<file path="config.mk">
export PLATFORM = ihp-sg13g2
export DESIGN_NAME = subleq_ctrl
export DESIGN_NICKNAME = d
export VERILOG_FILES = /design/src/rtl/subleq_ctrl.sv
export SDC_FILE = /design/constraint.sdc
export NUM_CORES = 1
export LEC_CHECK = 0
export BUFFER_PORTS_ARGS = -buffer_cell sg13g2_buf_2
export CAP_MARGIN = 20
export CELL_PAD_IN_SITES_DETAIL_PLACEMENT = 0
export CELL_PAD_IN_SITES_GLOBAL_PLACEMENT = 1
export CORE_MARGIN = 24
export CORE_UTILIZATION = 40
export DETAILED_ROUTE_END_ITERATION = 10
export PLACE_DENSITY_LB_ADDON = 0.3
export SLEW_MARGIN = 20
export SYNTH_ARGS = -nofsm -noshare
export SYNTH_HDL_FRONTEND = slang
export SYNTH_SLANG_ARGS = --single-unit
</file>
<file path="constraint.sdc">
create_clock -name CLK -period 2.6 [get_ports CLK]
set_input_delay 0.39 -clock CLK [delete_from_list [all_inputs] [get_ports CLK]]
set_output_delay 0.39 -clock CLK [all_outputs]
set_load 0.05 [all_outputs]
</file>
<file path="src/rtl/subleq_ctrl.sv">
// subleq_ctrl
//   Control sequencer for the SUBLEQ core. Each instruction is handled in
//   five steps:
//     1. Fetch a 24-bit word from instruction memory at PC.
//     2. Load it into the external instruction register (ireg_24).
//     3. Read mem[A] and mem[B] from data memory.
//     4. Compute mem[B] - mem[A] and write the result back to B.
//     5. Branch to C when the result is <= 0; otherwise fall through to PC+1.
//   A taken branch to 8'hFF halts the core until reset.
//
// Ports
//   CLK, RST          clock (rising edge), synchronous active-high reset
//   run               start request, only looked at while idle
//   imem_req/addr     instruction fetch request and address (= pc)
//   imem_ack/rdata    fetch completion and fetched word (same cycle)
//   ir_en/ir_in       load strobe and word for ireg_24
//   ir_out            current ireg_24 contents (A = [23:16], B = [15:8], C = [7:0])
//   dmem_req/we       data access request; we = 1 for write
//   dmem_addr/wdata   data address and write data, stable while requested
//   dmem_ack/rdata    access completion and read data (same cycle)
//   pc                program counter
//   busy              high in every state except IDLE and HALT
//   halted            high in HALT
//   retired           completed-instruction count, wraps at 16 bits
//
// Every output is either a register or a decode of the state register, so an
// ack can only influence the outputs through a clock edge.
module subleq_ctrl (
    input  logic        CLK,
    input  logic        RST,
    input  logic        run,
    output logic        imem_req,
    output logic [7:0]  imem_addr,
    input  logic        imem_ack,
    input  logic [23:0] imem_rdata,
    output logic        ir_en,
    output logic [23:0] ir_in,
    input  logic [23:0] ir_out,
    output logic        dmem_req,
    output logic        dmem_we,
    output logic [7:0]  dmem_addr,
    output logic [7:0]  dmem_wdata,
    input  logic        dmem_ack,
    input  logic [7:0]  dmem_rdata,
    output logic [7:0]  pc,
    output logic        busy,
    output logic        halted,
    output logic [15:0] retired
);

    typedef enum logic [2:0] {
        IDLE   = 3'd0,
        FETCH  = 3'd1,
        LOAD   = 3'd2,
        READ_A = 3'd3,
        READ_B = 3'd4,
        EXEC   = 3'd5,
        WRITE  = 3'd6,
        HALT   = 3'd7
    } state_t;

    state_t state;
    state_t state_next;

    logic [7:0]        a_fld;
    logic [7:0]        b_fld;
    logic [7:0]        c_fld;
    logic signed [7:0] op_a;
    logic signed [7:0] op_b;
    logic signed [7:0] diff;
    logic signed [7:0] res;
    logic              leq;

    // Result <= 0 in 8-bit two's complement: negative or exactly zero.
    function automatic logic is_leq(input logic signed [7:0] v);
        return (v <= 8'sd0);
    endfunction

    // Branch target when taken, otherwise fall through with 8-bit wrap.
    function automatic logic [7:0] next_pc(input logic [7:0] cur,
                                           input logic       taken,
                                           input logic [7:0] target);
        return taken ? target : (cur + 8'd1);
    endfunction

    assign a_fld = ir_out[23:16];
    assign b_fld = ir_out[15:8];
    assign c_fld = ir_out[7:0];

    // Modulo-256 subtraction; the wrap is the intended SUBLEQ behaviour.
    assign diff = op_b - op_a;

    // ---------------- state register ----------------
    always_ff @(posedge CLK) begin
        if (RST) begin
            state <= IDLE;
        end else begin
            state <= state_next;
        end
    end

    // ---------------- next-state logic ----------------
    always_comb begin
        state_next = state;
        case (state)
            IDLE:   if (run)      state_next = FETCH;
            FETCH:  if (imem_ack) state_next = LOAD;
            LOAD:                 state_next = READ_A;
            READ_A: if (dmem_ack) state_next = READ_B;
            READ_B: if (dmem_ack) state_next = EXEC;
            EXEC:                 state_next = WRITE;
            WRITE: begin
                if (dmem_ack) begin
                    state_next = (leq && (c_fld == 8'hFF)) ? HALT : FETCH;
                end
            end
            HALT:                 state_next = HALT;
            default:              state_next = IDLE;
        endcase
    end

    // ---------------- decoded outputs ----------------
    // ir_out is only valid once READ_A is entered, which is exactly when the
    // data address starts being taken from it.
    always_comb begin
        imem_req  = (state == FETCH);
        ir_en     = (state == LOAD);
        dmem_req  = (state == READ_A) || (state == READ_B) || (state == WRITE);
        dmem_we   = (state == WRITE);
        busy      = (state != IDLE) && (state != HALT);
        halted    = (state == HALT);
        imem_addr = pc;
        dmem_addr = 8'h00;
        case (state)
            READ_A:         dmem_addr = a_fld;
            READ_B, WRITE:  dmem_addr = b_fld;
            default:        dmem_addr = 8'h00;
        endcase
    end

    assign dmem_wdata = res;

    // ---------------- control and visible registers ----------------
    always_ff @(posedge CLK) begin
        if (RST) begin
            pc      <= 8'h00;
            retired <= 16'h0000;
            ir_in   <= 24'h000000;
            res     <= 8'sd0;
            leq     <= 1'b0;
        end else begin
            if ((state == FETCH) && imem_ack) begin
                ir_in <= imem_rdata;
            end
            if (state == EXEC) begin
                res <= diff;
                leq <= is_leq(diff);
            end
            if ((state == WRITE) && dmem_ack) begin
                pc      <= next_pc(pc, leq, c_fld);
                retired <= retired + 16'd1;
            end
        end
    end

    // ---------------- operand registers ----------------
    // Pure data: always written before use within an instruction.
    always_ff @(posedge CLK) begin
        if ((state == READ_A) && dmem_ack) begin
            op_a <= $signed(dmem_rdata);
        end
        if ((state == READ_B) && dmem_ack) begin
            op_b <= $signed(dmem_rdata);
        end
    end

endmodule

</file>
==> results of run 1 <==
kinds of logic (layout without fill, tap and decap cells):
group / Yosys count / count (layout) / share of synthesized area (%)
AO/OA/AOI/OAI: 87 / 87 / 11.4
XOR/XNOR: 25 / 25 / 4.93
buffers and inverters: 50 / 201 / 5.69
flip-flops: 76 / 76 / 50.6
multiplexers: 17 / 17 / 4.19
other: 1 / 76 / 0.0986
AND/OR/NAND/NOR: 206 / 206 / 23.1
path summary, 6_finish.rpt:
check	from	to	cells after the start
worst min-delay path	RST	ir_in[1]$_SDFFE_PP0P_	2
worst max register to register	state[1]$_SDFFE_PP0P_	ir_in[20]$_SDFFE_PP0P_	9
worst max-delay path	state[1]$_SDFFE_PP0P_	dmem_addr[0]	7
worst min register to register	dmem_wdata[2]$_SDFFE_PP0P_	dmem_wdata[2]$_SDFFE_PP0P_	2
layout by cell type, fill, tap and decap left out, types with 17 or more instances in the layout:
cell type  instances
inv_1             18
buf_2            138
mux2_1            17
a21oi_1           42
nor2_1            40
o21ai_1           30
tiehi             76
buf_1             28
dfrbpq_1          76
nand2_1           97
flip-flops by register name, indices dropped and copies added, names as in the netlist:
register	count
retired	16
dmem_wdata	8
op_a	8
ir_in	24
op_b	8
state	3
imem_addr	8
leq	1
per-stage QoR:
step                      cell area [µm²]  hold slack, ns  setup WS [ns]  instances
after floorplan                      7910           0.294          0.941        537
after global placement               9020           0.284          0.885        667
after detailed placement             9020           0.290          0.824        667
after CTS                            9430           0.203          0.639        688
after global routing                 9430           0.199          0.468        688
final                                9430           0.222          0.636        688
layer usage:
| layer | part of all wire, % | GRT usage (%) | wire, µm |
|---|---|---|---|
| Metal4 | 1.2 | 0 | 195 |
| Metal3 | 45 | 10.8 | 7530 |
| Metal2 | 54 | 17.0 | 9190 |
| Metal5 | 0 | 0 | 0 |
worst register-to-register path, stage delays in order (launching register included):
cell and delay [ns]:
dfrbpq_1 0.21, buf_1 0.15, inv_1 0.12, nand2_1 0.09, nor2_1 0.13, and2_1 0.24, buf_1 0.17, buf_1 0.18
nand2_1 0.08, a21oi_1 0.07
final cells by class:
cell class              count  area, µm²
multi-input cells         335       3210
tie cells                  76        552
clock buffers              17        392
inverters                  14       76.2
repair buffers            166       1460
flip-flops and latches     76       3720
fillers                  1065       8480
clock inverters             4       21.8
power breakdown:
group          internal (mW)  switching, mW
registers               1.80         0.0888
logic                  0.345          0.465
clock network          0.468          0.317
==> run summary, run 1 <==
Final setup vio count: 0
# rows: 35
Skew-Pair Late Insertion Delay: 0.33 ns
Share of layout cells above drive strength 1: 23.3%
Final Net Count: 747
Mapped Cells: 462
Root Driver: buf_4
Hold Path Class: in2reg
Placer congestion estimate: 0.566
Worst path arrival time: 1.57 ns
Power Density: 370 nW/µm²
Critical path type: reg2out
DRT Pass-1 Iters: 4
Initial Utilization: 41.1%
Worst-path fanout max: 8
Routed wire length: 16900 µm
Synth Flop Type: dfrbpq_1
Clock transition at path regs: 0.03 ns
Register area share after synthesis: 50.6%
Num ports: 139
Height of the die: 184 µm
DP HPWL: 13900 µm
Max-fanout violation count: 1
Yosys top cell by area: dfrbpq_1
Least-Margin Pin Slew: 0.717 ns
Port-buffer cells: 138
Most frequent CP cell: buf_1
Ant. Diodes: 0
Tap Count: 0
Gr ovfl total: 0
Worst slew margin: 71.4%
Cell Area, Synth: 7360 µm²
Total GRT Usage: 6.79%
Total number of vias: 3570
R2R setup slack: 1.04 ns
Unrepaired setup endpoints after global routing: false
WP data required: 2.21 ns
Mean Syn Cell Area: 15.9 µm²
CTS H-tree lvls: 4
CTS Buf Count: 17
Setup bufs post-CTS: 0
Die W: 184 µm
Max clock buf depth: 2
CP max stage delay: 0.22 ns
Worst Setup Start Kind: flop
CP max stage cell: dfrbpq_1
Netlist cell types: 35
CP Cell Sequence: buf_1 > inv_1 > nor2_1 > buf_1 > nand2_1 > o21ai_1 > buf_2
First-pass GRT wire length: 25800 µm
Die area: 33700 µm²
Run status: finished with violations
Synth cell count leaders: 97 x nand2_1, 76 x dfrbpq_1, 42 x a21oi_1, 40 x nor2_1
Count leader, synth: nand2_1
Violations in the final reports: fanout limit
Max_cap viols: 0
Overall power: 3.49 mW
Vias in the first global route: 3760
Total core area: 17900 µm²
Fin util: 52.7%
Hold_buf cts: 0
Resize count post-CTS: 0
CP endpoint kind: primary output
Clock period minus worst slack: 1.96 ns
CTS tree: built
Initial antenna violation count: 0
Largest cells by area after synthesis: dfrbpq_1 51%, nand2_1 9.6%, a21oi_1 5.2%
Area grow syn2layout: 28.1%
Period utilisation layout: 75.6%
DRT antenna net count: 0
Yosys top cell area share: 50.6%
Fin Clk Skew: 0.00444 ns
Largest net degree at the start of global routing: 17
Vias per cell: 5.19
Worst path buffer plus inverter count: 4
DRC Markers: 0
Max Fclk: 509 MHz
Leakage: 569 nW
Max Transition Viols Final: 0
CTS sink count: 76
DR WL/cell: 24.6 µm
Fin. Hold Viols: 0
Yosys reg bits: 76
CP top delay family: buffers and inverters
Synth warn: 1
Setup TNS: 0 ns
Initial DRC Count: 154
VDD IR-drop max: 14100 µV
(Power assumes the default switching activity.)
==> run 2: changes to the inputs <==
--- a/config.mk
+++ b/config.mk
@@ -5,12 +5,13 @@
 export SDC_FILE = /design/constraint.sdc
 export NUM_CORES = 1
 export LEC_CHECK = 0
+export ABC_AREA = 1
 export BUFFER_PORTS_ARGS = -buffer_cell sg13g2_buf_2
 export CAP_MARGIN = 20
 export CELL_PAD_IN_SITES_DETAIL_PLACEMENT = 0
 export CELL_PAD_IN_SITES_GLOBAL_PLACEMENT = 1
 export CORE_MARGIN = 24
-export CORE_UTILIZATION = 40
+export CORE_UTILIZATION = 39
 export DETAILED_ROUTE_END_ITERATION = 10
 export PLACE_DENSITY_LB_ADDON = 0.3
 export SLEW_MARGIN = 20
==> constraint.sdc (replaced) <==
create_clock -name CLK -period 2 [get_ports CLK]
set_input_delay 0.3 -clock CLK [delete_from_list [all_inputs] [get_ports CLK]]
set_output_delay 0.3 -clock CLK [all_outputs]
set_load 0.05 [all_outputs]
==> run 2 against run 1 <==
Effect of this change: the flow still finishes with violations (fanout limit); via count shrank 1.8%; combinational power grew 81%; synthesized area shrank 5.2%; critical path depth shrank 1; clock-buffer cell count is the same; setup slack lost 0.29 ns; critical path type unchanged; critical endpoint is now dmem_addr[2]; highest routed layer unchanged.
==> run summary, run 2 <==
Run status: finished with violations
Violations in the final reports: fanout limit
Synth warn: 1
CP max stage cell: dfrbpq_1
Max FFs per register: 24
Unrepaired setup endpoints after global routing: false
Metal3 track demand over resource: 11.0%
Metal2 Use GR: 14.5%
Share of layout cells above drive strength 1: 23.9%
Wl on Metal2: 7810 µm
Die W: 182 µm
Height of the die: 182 µm
Leakage: 534 nW
Ant. Diodes: 0
Worst path arrival time: 1.36 ns
Routed wire length: 15400 µm
CP Cell Sequence: inv_1 > nor2_1 > nand2_1 > buf_1 > o21ai_1 > buf_2
Worst Hold Depth: 3
Period utilisation layout: 82.9%
Int Power: 3.60 mW
Sw power: 1.53 mW
Critical path type: reg2out
Register area share after synthesis: 53.4%
Worst setup path start: state[1]$_SDFFE_PP0P_
WP data required: 1.70 ns
Placer congestion estimate: 0.590
Worst-path fanout max: 8
Max Fclk: 603 MHz
Clock period minus worst slack: 1.66 ns
Hold Crit Start: dmem_rdata[2]
Flop pwr share: 51.3%
CTS Buf Count: 17
Hold_buf cts: 0
Final Net Count: 767
Switching Fraction: 29.9%
Gr ovfl total: 0
Synth Flop Type: dfrbpq_1
Total number of vias: 3507
Tap Count: 0
Hold WS: 0.158 ns
Resize count post-CTS: 0
Hold Crit Endpoint: op_a[2]$_DFFE_PP_
Largest cells by area after synthesis: dfrbpq_1 53%, o21ai_1 9.2%, nand2_1 6.4%
Mapped Cells: 472
Post-route cell area: 9200 µm²
Total GRT Usage: 6.31%
Reg2reg start: state[2]$_SDFFE_PP0P_
# rows: 34
Initial Utilization: 40.7%
Setup TNS: 0 ns
Yosys top cell area share: 53.4%
Biggest regs: ir_in (24), retired (16)
CTS H-tree lvls: 4
Worst Setup Start Kind: flop
GR peak layer: Metal2
R2R setup slack: 0.37 ns
Max-fanout violation count: 1
Skew-Pair Late Insertion Delay: 0.33 ns
Worst slew margin: 80.4%
Port-buffer cells: 138
Worst path buffer plus inverter count: 3
Max Transition Viols Final: 0
Largest Register: ir_in
Netlist cell types: 24
CP max stage delay: 0.26 ns
Clock network power share: 20.0%
Mean Syn Cell Area: 14.8 µm²
Metal3 wire length: 7510 µm
Initial DRC Count: 130
DRC Markers: 0
Vias per cell: 4.95
Grt Metal4 use: 0%
CTS tree: built
Max clock buf depth: 2
Fin. Hold Viols: 0
Setup bufs post-CTS: 0
Final setup vio count: 0
CTS sink count: 76
Count leader, synth: inv_1
Power Density: 557 nW/µm²
Commonest non-fill, non-tap cell in the layout: buf_2
First-pass GRT wire length: 23600 µm
DR WL/cell: 21.8 µm
Synth cell count leaders: 77 x inv_1, 76 x dfrbpq_1, 71 x o21ai_1, 62 x nand2_1, 48 x a21oi_1
DP HPWL: 12700 µm
Vias in the first global route: 3675
Largest net degree at the start of global routing: 17
DRT antenna net count: 0
CP endpoint kind: primary output
Yosys top cell by area: dfrbpq_1
Root Driver: buf_4
Initial antenna violation count: 0
Least-Margin Pin Slew: 0.491 ns
R2R depth: 15
Total core area: 17100 µm²
Placed cell area: 8790 µm²
DRT Pass-1 Iters: 4
Num ports: 139
Max_cap viols: 0
Most frequent cells in the layout: 140 x buf_2, 81 x inv_1, 76 x dfrbpq_1, 76 x tiehi, 71 x o21ai_1
Cell Area, Synth: 6980 µm²
Hold Path Class: in2reg
Routed length on Metal4: 101 µm
Overall power: 5.13 mW
CP top delay family: buffers and inverters
Fin Clk Skew: 0.00580 ns
Reg2reg end: retired[13]$_SDFFE_PP0P_
Fin util: 53.7%
Die area: 33000 µm²
Area grow syn2layout: 31.9%
Yosys reg bits: 76
VDD IR-drop max: 6280 µV
Clock transition at path regs: 0.04 ns
Comb pwr share: 28.7%
==> run 2: cell types whose count changed in the layout (fill, tap and decap cells not counted), sizes merged, moves of 6 or more <==
| cell | change |
|---|---|
| inv | +63 |
| o21ai | +41 |
| nand2 | -30 |
| mux2 | -17 |
| nor2 | -10 |
| and2 | -9 |
| nor3 | +9 |
| a22oi | -8 |
| a21oi | +6 |
==> run 2: cells by family (layout without fill, tap and decap cells) <==
family / Yosys count / count (layout) / synth area share, %
buf+inv: 104 / 265 / 8.84
flops: 76 / 76 / 53.4
xor+xnor: 15 / 15 / 3.12
simple gates: 150 / 150 / 17.7
compound gates: 126 / 126 / 16.8
other cells: 1 / 76 / 0.104
==> run 2: per-stage QoR <==
step	setup WS, ns	cells
after floorplan	0.302	547
after global placement	0.448	687
after detailed placement	0.404	687
after CTS	0.323	708
after global routing	0.140	708
final	0.342	708
==> run 2: layout make-up <==
cell class	count	area (µm²)
clock inverter	4	21.8
inverter	77	419
clock buffer	17	392
fill	1024	7950
tie	76	552
sequential	76	3720
timing repair buffer	167	1470
multi-input combinational	291	2630
==> run 2: how the worst max path moves through the flow <==
| stage | to | slack [ns] | cells past startpoint |
|---|---|---|---|
| 2_1_floorplan | retired[13]$_SDFFE_PP0P_ | 0.30 | 15 |
| 3_3_place_gp | retired[13]$_SDFFE_PP0P_ | 0.45 | 15 |
| 3_5_place_dp | retired[13]$_SDFFE_PP0P_ | 0.40 | 15 |
| 4_1_cts | dmem_addr[2] | 0.32 | 6 |
| 5_1_grt | retired[13]$_SDFFE_PP0P_ | 0.14 | 15 |
| 6_report | dmem_addr[2] | 0.34 | 6 |
==> run 2: power by group through the flow <==
stage | Clock (mW) | Sequential, mW | Combinational (mW)
after floorplan | 0 | 2.86 | 0.868
after CTS | 1.06 | 2.64 | 1.49
final | 1.03 | 2.63 | 1.47
after global placement | 0 | 2.65 | 1.47
after detailed placement | 0 | 2.66 | 1.49
after global routing | 1.12 | 2.66 | 1.63
==> run 2: worst min-delay path: cells and delay by family <==
kind | cells | cell delay (ns)
AO/OA/AOI/OAI | 1 | 0.06
buffers and inverters | 2 | 0.10
==> run 2: per-layer routing <==
| metal | share of wire [%] | vias to the layer above |
|---|---|---|
| Metal2 | 51 | 1516 |
| Metal3 | 49 | 25 |
| Metal4 | 0.65 | 0 |
| Metal1 | - | 1966 |
| Metal5 | 0 | - |
==> run 3: changes to the inputs <==
--- a/config.mk
+++ b/config.mk
@@ -11,7 +11,7 @@
 export CELL_PAD_IN_SITES_DETAIL_PLACEMENT = 0
 export CELL_PAD_IN_SITES_GLOBAL_PLACEMENT = 1
 export CORE_MARGIN = 24
-export CORE_UTILIZATION = 39
+export CORE_UTILIZATION = 35
 export DETAILED_ROUTE_END_ITERATION = 10
 export PLACE_DENSITY_LB_ADDON = 0.3
 export SLEW_MARGIN = 20
==> constraint.sdc (replaced) <==
create_clock -name CLK -period 1.4 [get_ports CLK]
set_input_delay 0.21 -clock CLK [delete_from_list [all_inputs] [get_ports CLK]]
set_output_delay 0.21 -clock CLK [all_outputs]
set_load 0.05 [all_outputs]
==> run 3 against run 2 <==
Effect of this change: the flow still finishes with violations (fanout limit); global-route usage decreased by 0.30 points; core utilization decreased by 1.5 points; total power increased by 68%; sequential cell count unchanged; sequential power increased by 43%; non-clock buffer count increased by 25; worst hold slack got worse by 0.055 ns; critical endpoint is now retired[13]$_SDFFE_PP0P_; highest routed layer unchanged.
==> run summary, run 3 (synthesis results as in run 2) <==
Sw power: 2.42 mW
Fin util: 52.2%
Worst Hold Depth: 3
Total number of vias: 3606
Final setup vio count: 0
Top Layer Used: Metal4
CTS H-tree lvls: 4
Commonest non-fill, non-tap cell in the layout: buf_2
Reg2reg end: retired[13]$_SDFFE_PP0P_
Routed wire length: 16000 µm
Gr ovfl total: 0
Worst setup path start: state[1]$_SDFFE_PP0P_
CTS sink count: 76
Largest Register: ir_in
DRC Markers: 0
Initial DRC Count: 165
R2R setup slack: 0.009 ns
Initial Utilization: 36.3%
Metal3 wire length: 7380 µm
CTS tree: built
R2R depth: 15
Worst-path fanout max: 4
DRT antenna net count: 0
Port-buffer cells: 138
Clock period minus worst slack: 1.39 ns
Ant. Diodes: 0
Worst path arrival time: 1.56 ns
Wl on Metal2: 8450 µm
Die W: 189 µm
Max clock buf depth: 2
Post-route cell area: 10000 µm²
Total core area: 19200 µm²
Largest net degree at the start of global routing: 17
DP HPWL: 13100 µm
WP data required: 1.57 ns
Biggest regs: ir_in (24), retired (16)
Vias per cell: 4.85
Clock network power share: 29.4%
Leakage: 627 nW
Die area: 35800 µm²
Hold Crit Start: dmem_rdata[4]
# rows: 36
Final Net Count: 792
Clock transition at path regs: 0.03 ns
# fillers: 1159
Fin. Hold Viols: 0
Period utilisation layout: 99.4%
CTS Buf Count: 17
Comb pwr share: 27.2%
Unrepaired setup endpoints after global routing: true
Run status: finished with violations
Switching Fraction: 28.0%
Max-fanout violation count: 1
Multi-input gate area: 2700 µm²
Placed cell area: 8970 µm²
Max FFs per register: 24
Total GRT Usage: 6.01%
Max Fclk: 719 MHz
Routed length on Metal4: 220 µm
Share of layout cells above drive strength 1: 27.9%
Worst slew margin: 89.1%
Flop pwr share: 43.4%
CP endpoint kind: flop
Least-Margin Pin Slew: 0.273 ns
Height of the die: 189 µm
Root Driver: buf_8
Initial antenna violation count: 0
Int Power: 6.22 mW
DR WL/cell: 21.6 µm
Vias in the first global route: 3701
Num ports: 139
Tap Count: 0
Fin Clk Skew: 0.00908 ns
Placer congestion estimate: 0.587
Hold Crit Endpoint: op_b[4]$_DFFE_PP_
VDD IR-drop max: 24000 µV
DRT Pass-1 Iters: 4
Most frequent cells in the layout: 137 x buf_2, 78 x inv_1, 76 x tiehi
Area grow syn2layout: 43.5%
Worst Setup Start Kind: flop
Violations in the final reports: fanout limit
Power Density: 863 nW/µm²
Skew-Pair Late Insertion Delay: 0.30 ns
First-pass GRT wire length: 24200 µm
Reg2reg start: state[1]$_SDFFE_PP0P_
Register area: 3740 µm²
Critical path type: reg2reg
Max Transition Viols Final: 0
Hold Path Class: in2reg
Max_cap viols: 0
## run 3: changes by cell type in the layout (fill, tap and decap cells not counted), sizes merged
cell  previous run  this run
buf            184       219
## run 3: cell type report
| type | instances | area share [%] |
|---|---|---|
| Clock buffer | 27 | 8.21 |
| Clock inverter | 4 | 0.217 |
| Inverter | 77 | 4.24 |
| Multi-Input combinational cell | 291 | 26.9 |
| Sequential cell | 76 | 37.3 |
| Tie cell | 76 | 5.51 |
| Timing Repair Buffer | 192 | 17.6 |
## run 3: timing repair
action | CTS | global route
hold buffers | 0 | 0
setup buffers | 0 | 7
setup endpoints to repair | 11 | 26
gates cloned | 0 | 0
gates resized for setup | 15 | 23
pin swaps | 1 | 5
## run 3: power by group through the flow
stage,combinational [mW],clock (mW),sequential [mW]
2_1_floorplan,1.24,0,4.09
3_3_place_gp,2.19,0,3.77
3_5_place_dp,2.21,0,3.78
4_1_cts,2.25,2.60,3.75
5_1_grt,2.58,2.69,3.79
6_report,2.35,2.54,3.75
## run 3: critical path, stage by stage (launching register included)
cell and delay (ns):
dfrbpq_2 0.19, nand2_2 0.06, nor2_2 0.06, nand2_2 0.06, nor4_2 0.13, nand2_2 0.08, nor2b_2 0.07, nand2_2 0.06
nor2b_2 0.08, nand2_2 0.07, nor2b_2 0.07, nand2_2 0.06, nor2b_2 0.08, and2_1 0.11, nor2_1 0.03, nor2_1 0.05
## run 3: worst max-delay path by stage
stage,slack (ns),endpoint,cells after the start
floorplan,-0.25,retired[13]$_SDFFE_PP0P_,15
global placement,0.04,retired[15]$_SDFFE_PP0P_,12
detailed placement,-0.03,retired[15]$_SDFFE_PP0P_,12
CTS,0.003,leq$_SDFFE_PP0P_,15
global route,-0.15,retired[13]$_SDFFE_PP0P_,15
finish,0.009,retired[13]$_SDFFE_PP0P_,15
## run 3: per-stage QoR
stage                     instances  TNS (ns)  hold slack, ns  power (mW)  worst slack [ns]
final                           743         0           0.103        8.64           0.00887
after global routing            743    -0.805          0.0819        9.07            -0.149
after detailed placement        705   -0.0451           0.279        5.99           -0.0321
after global placement          704         0           0.274        5.96            0.0398
after floorplan                 547     -5.88           0.276        5.33            -0.254
after CTS                       736         0          0.0939        8.61           0.00261
## run 3: metal layers
metal	track usage [%]	up-vias
Metal4	0	0
Metal5	0	-
Metal1	-	2024
Metal3	9.92	44
Metal2	14.6	1538
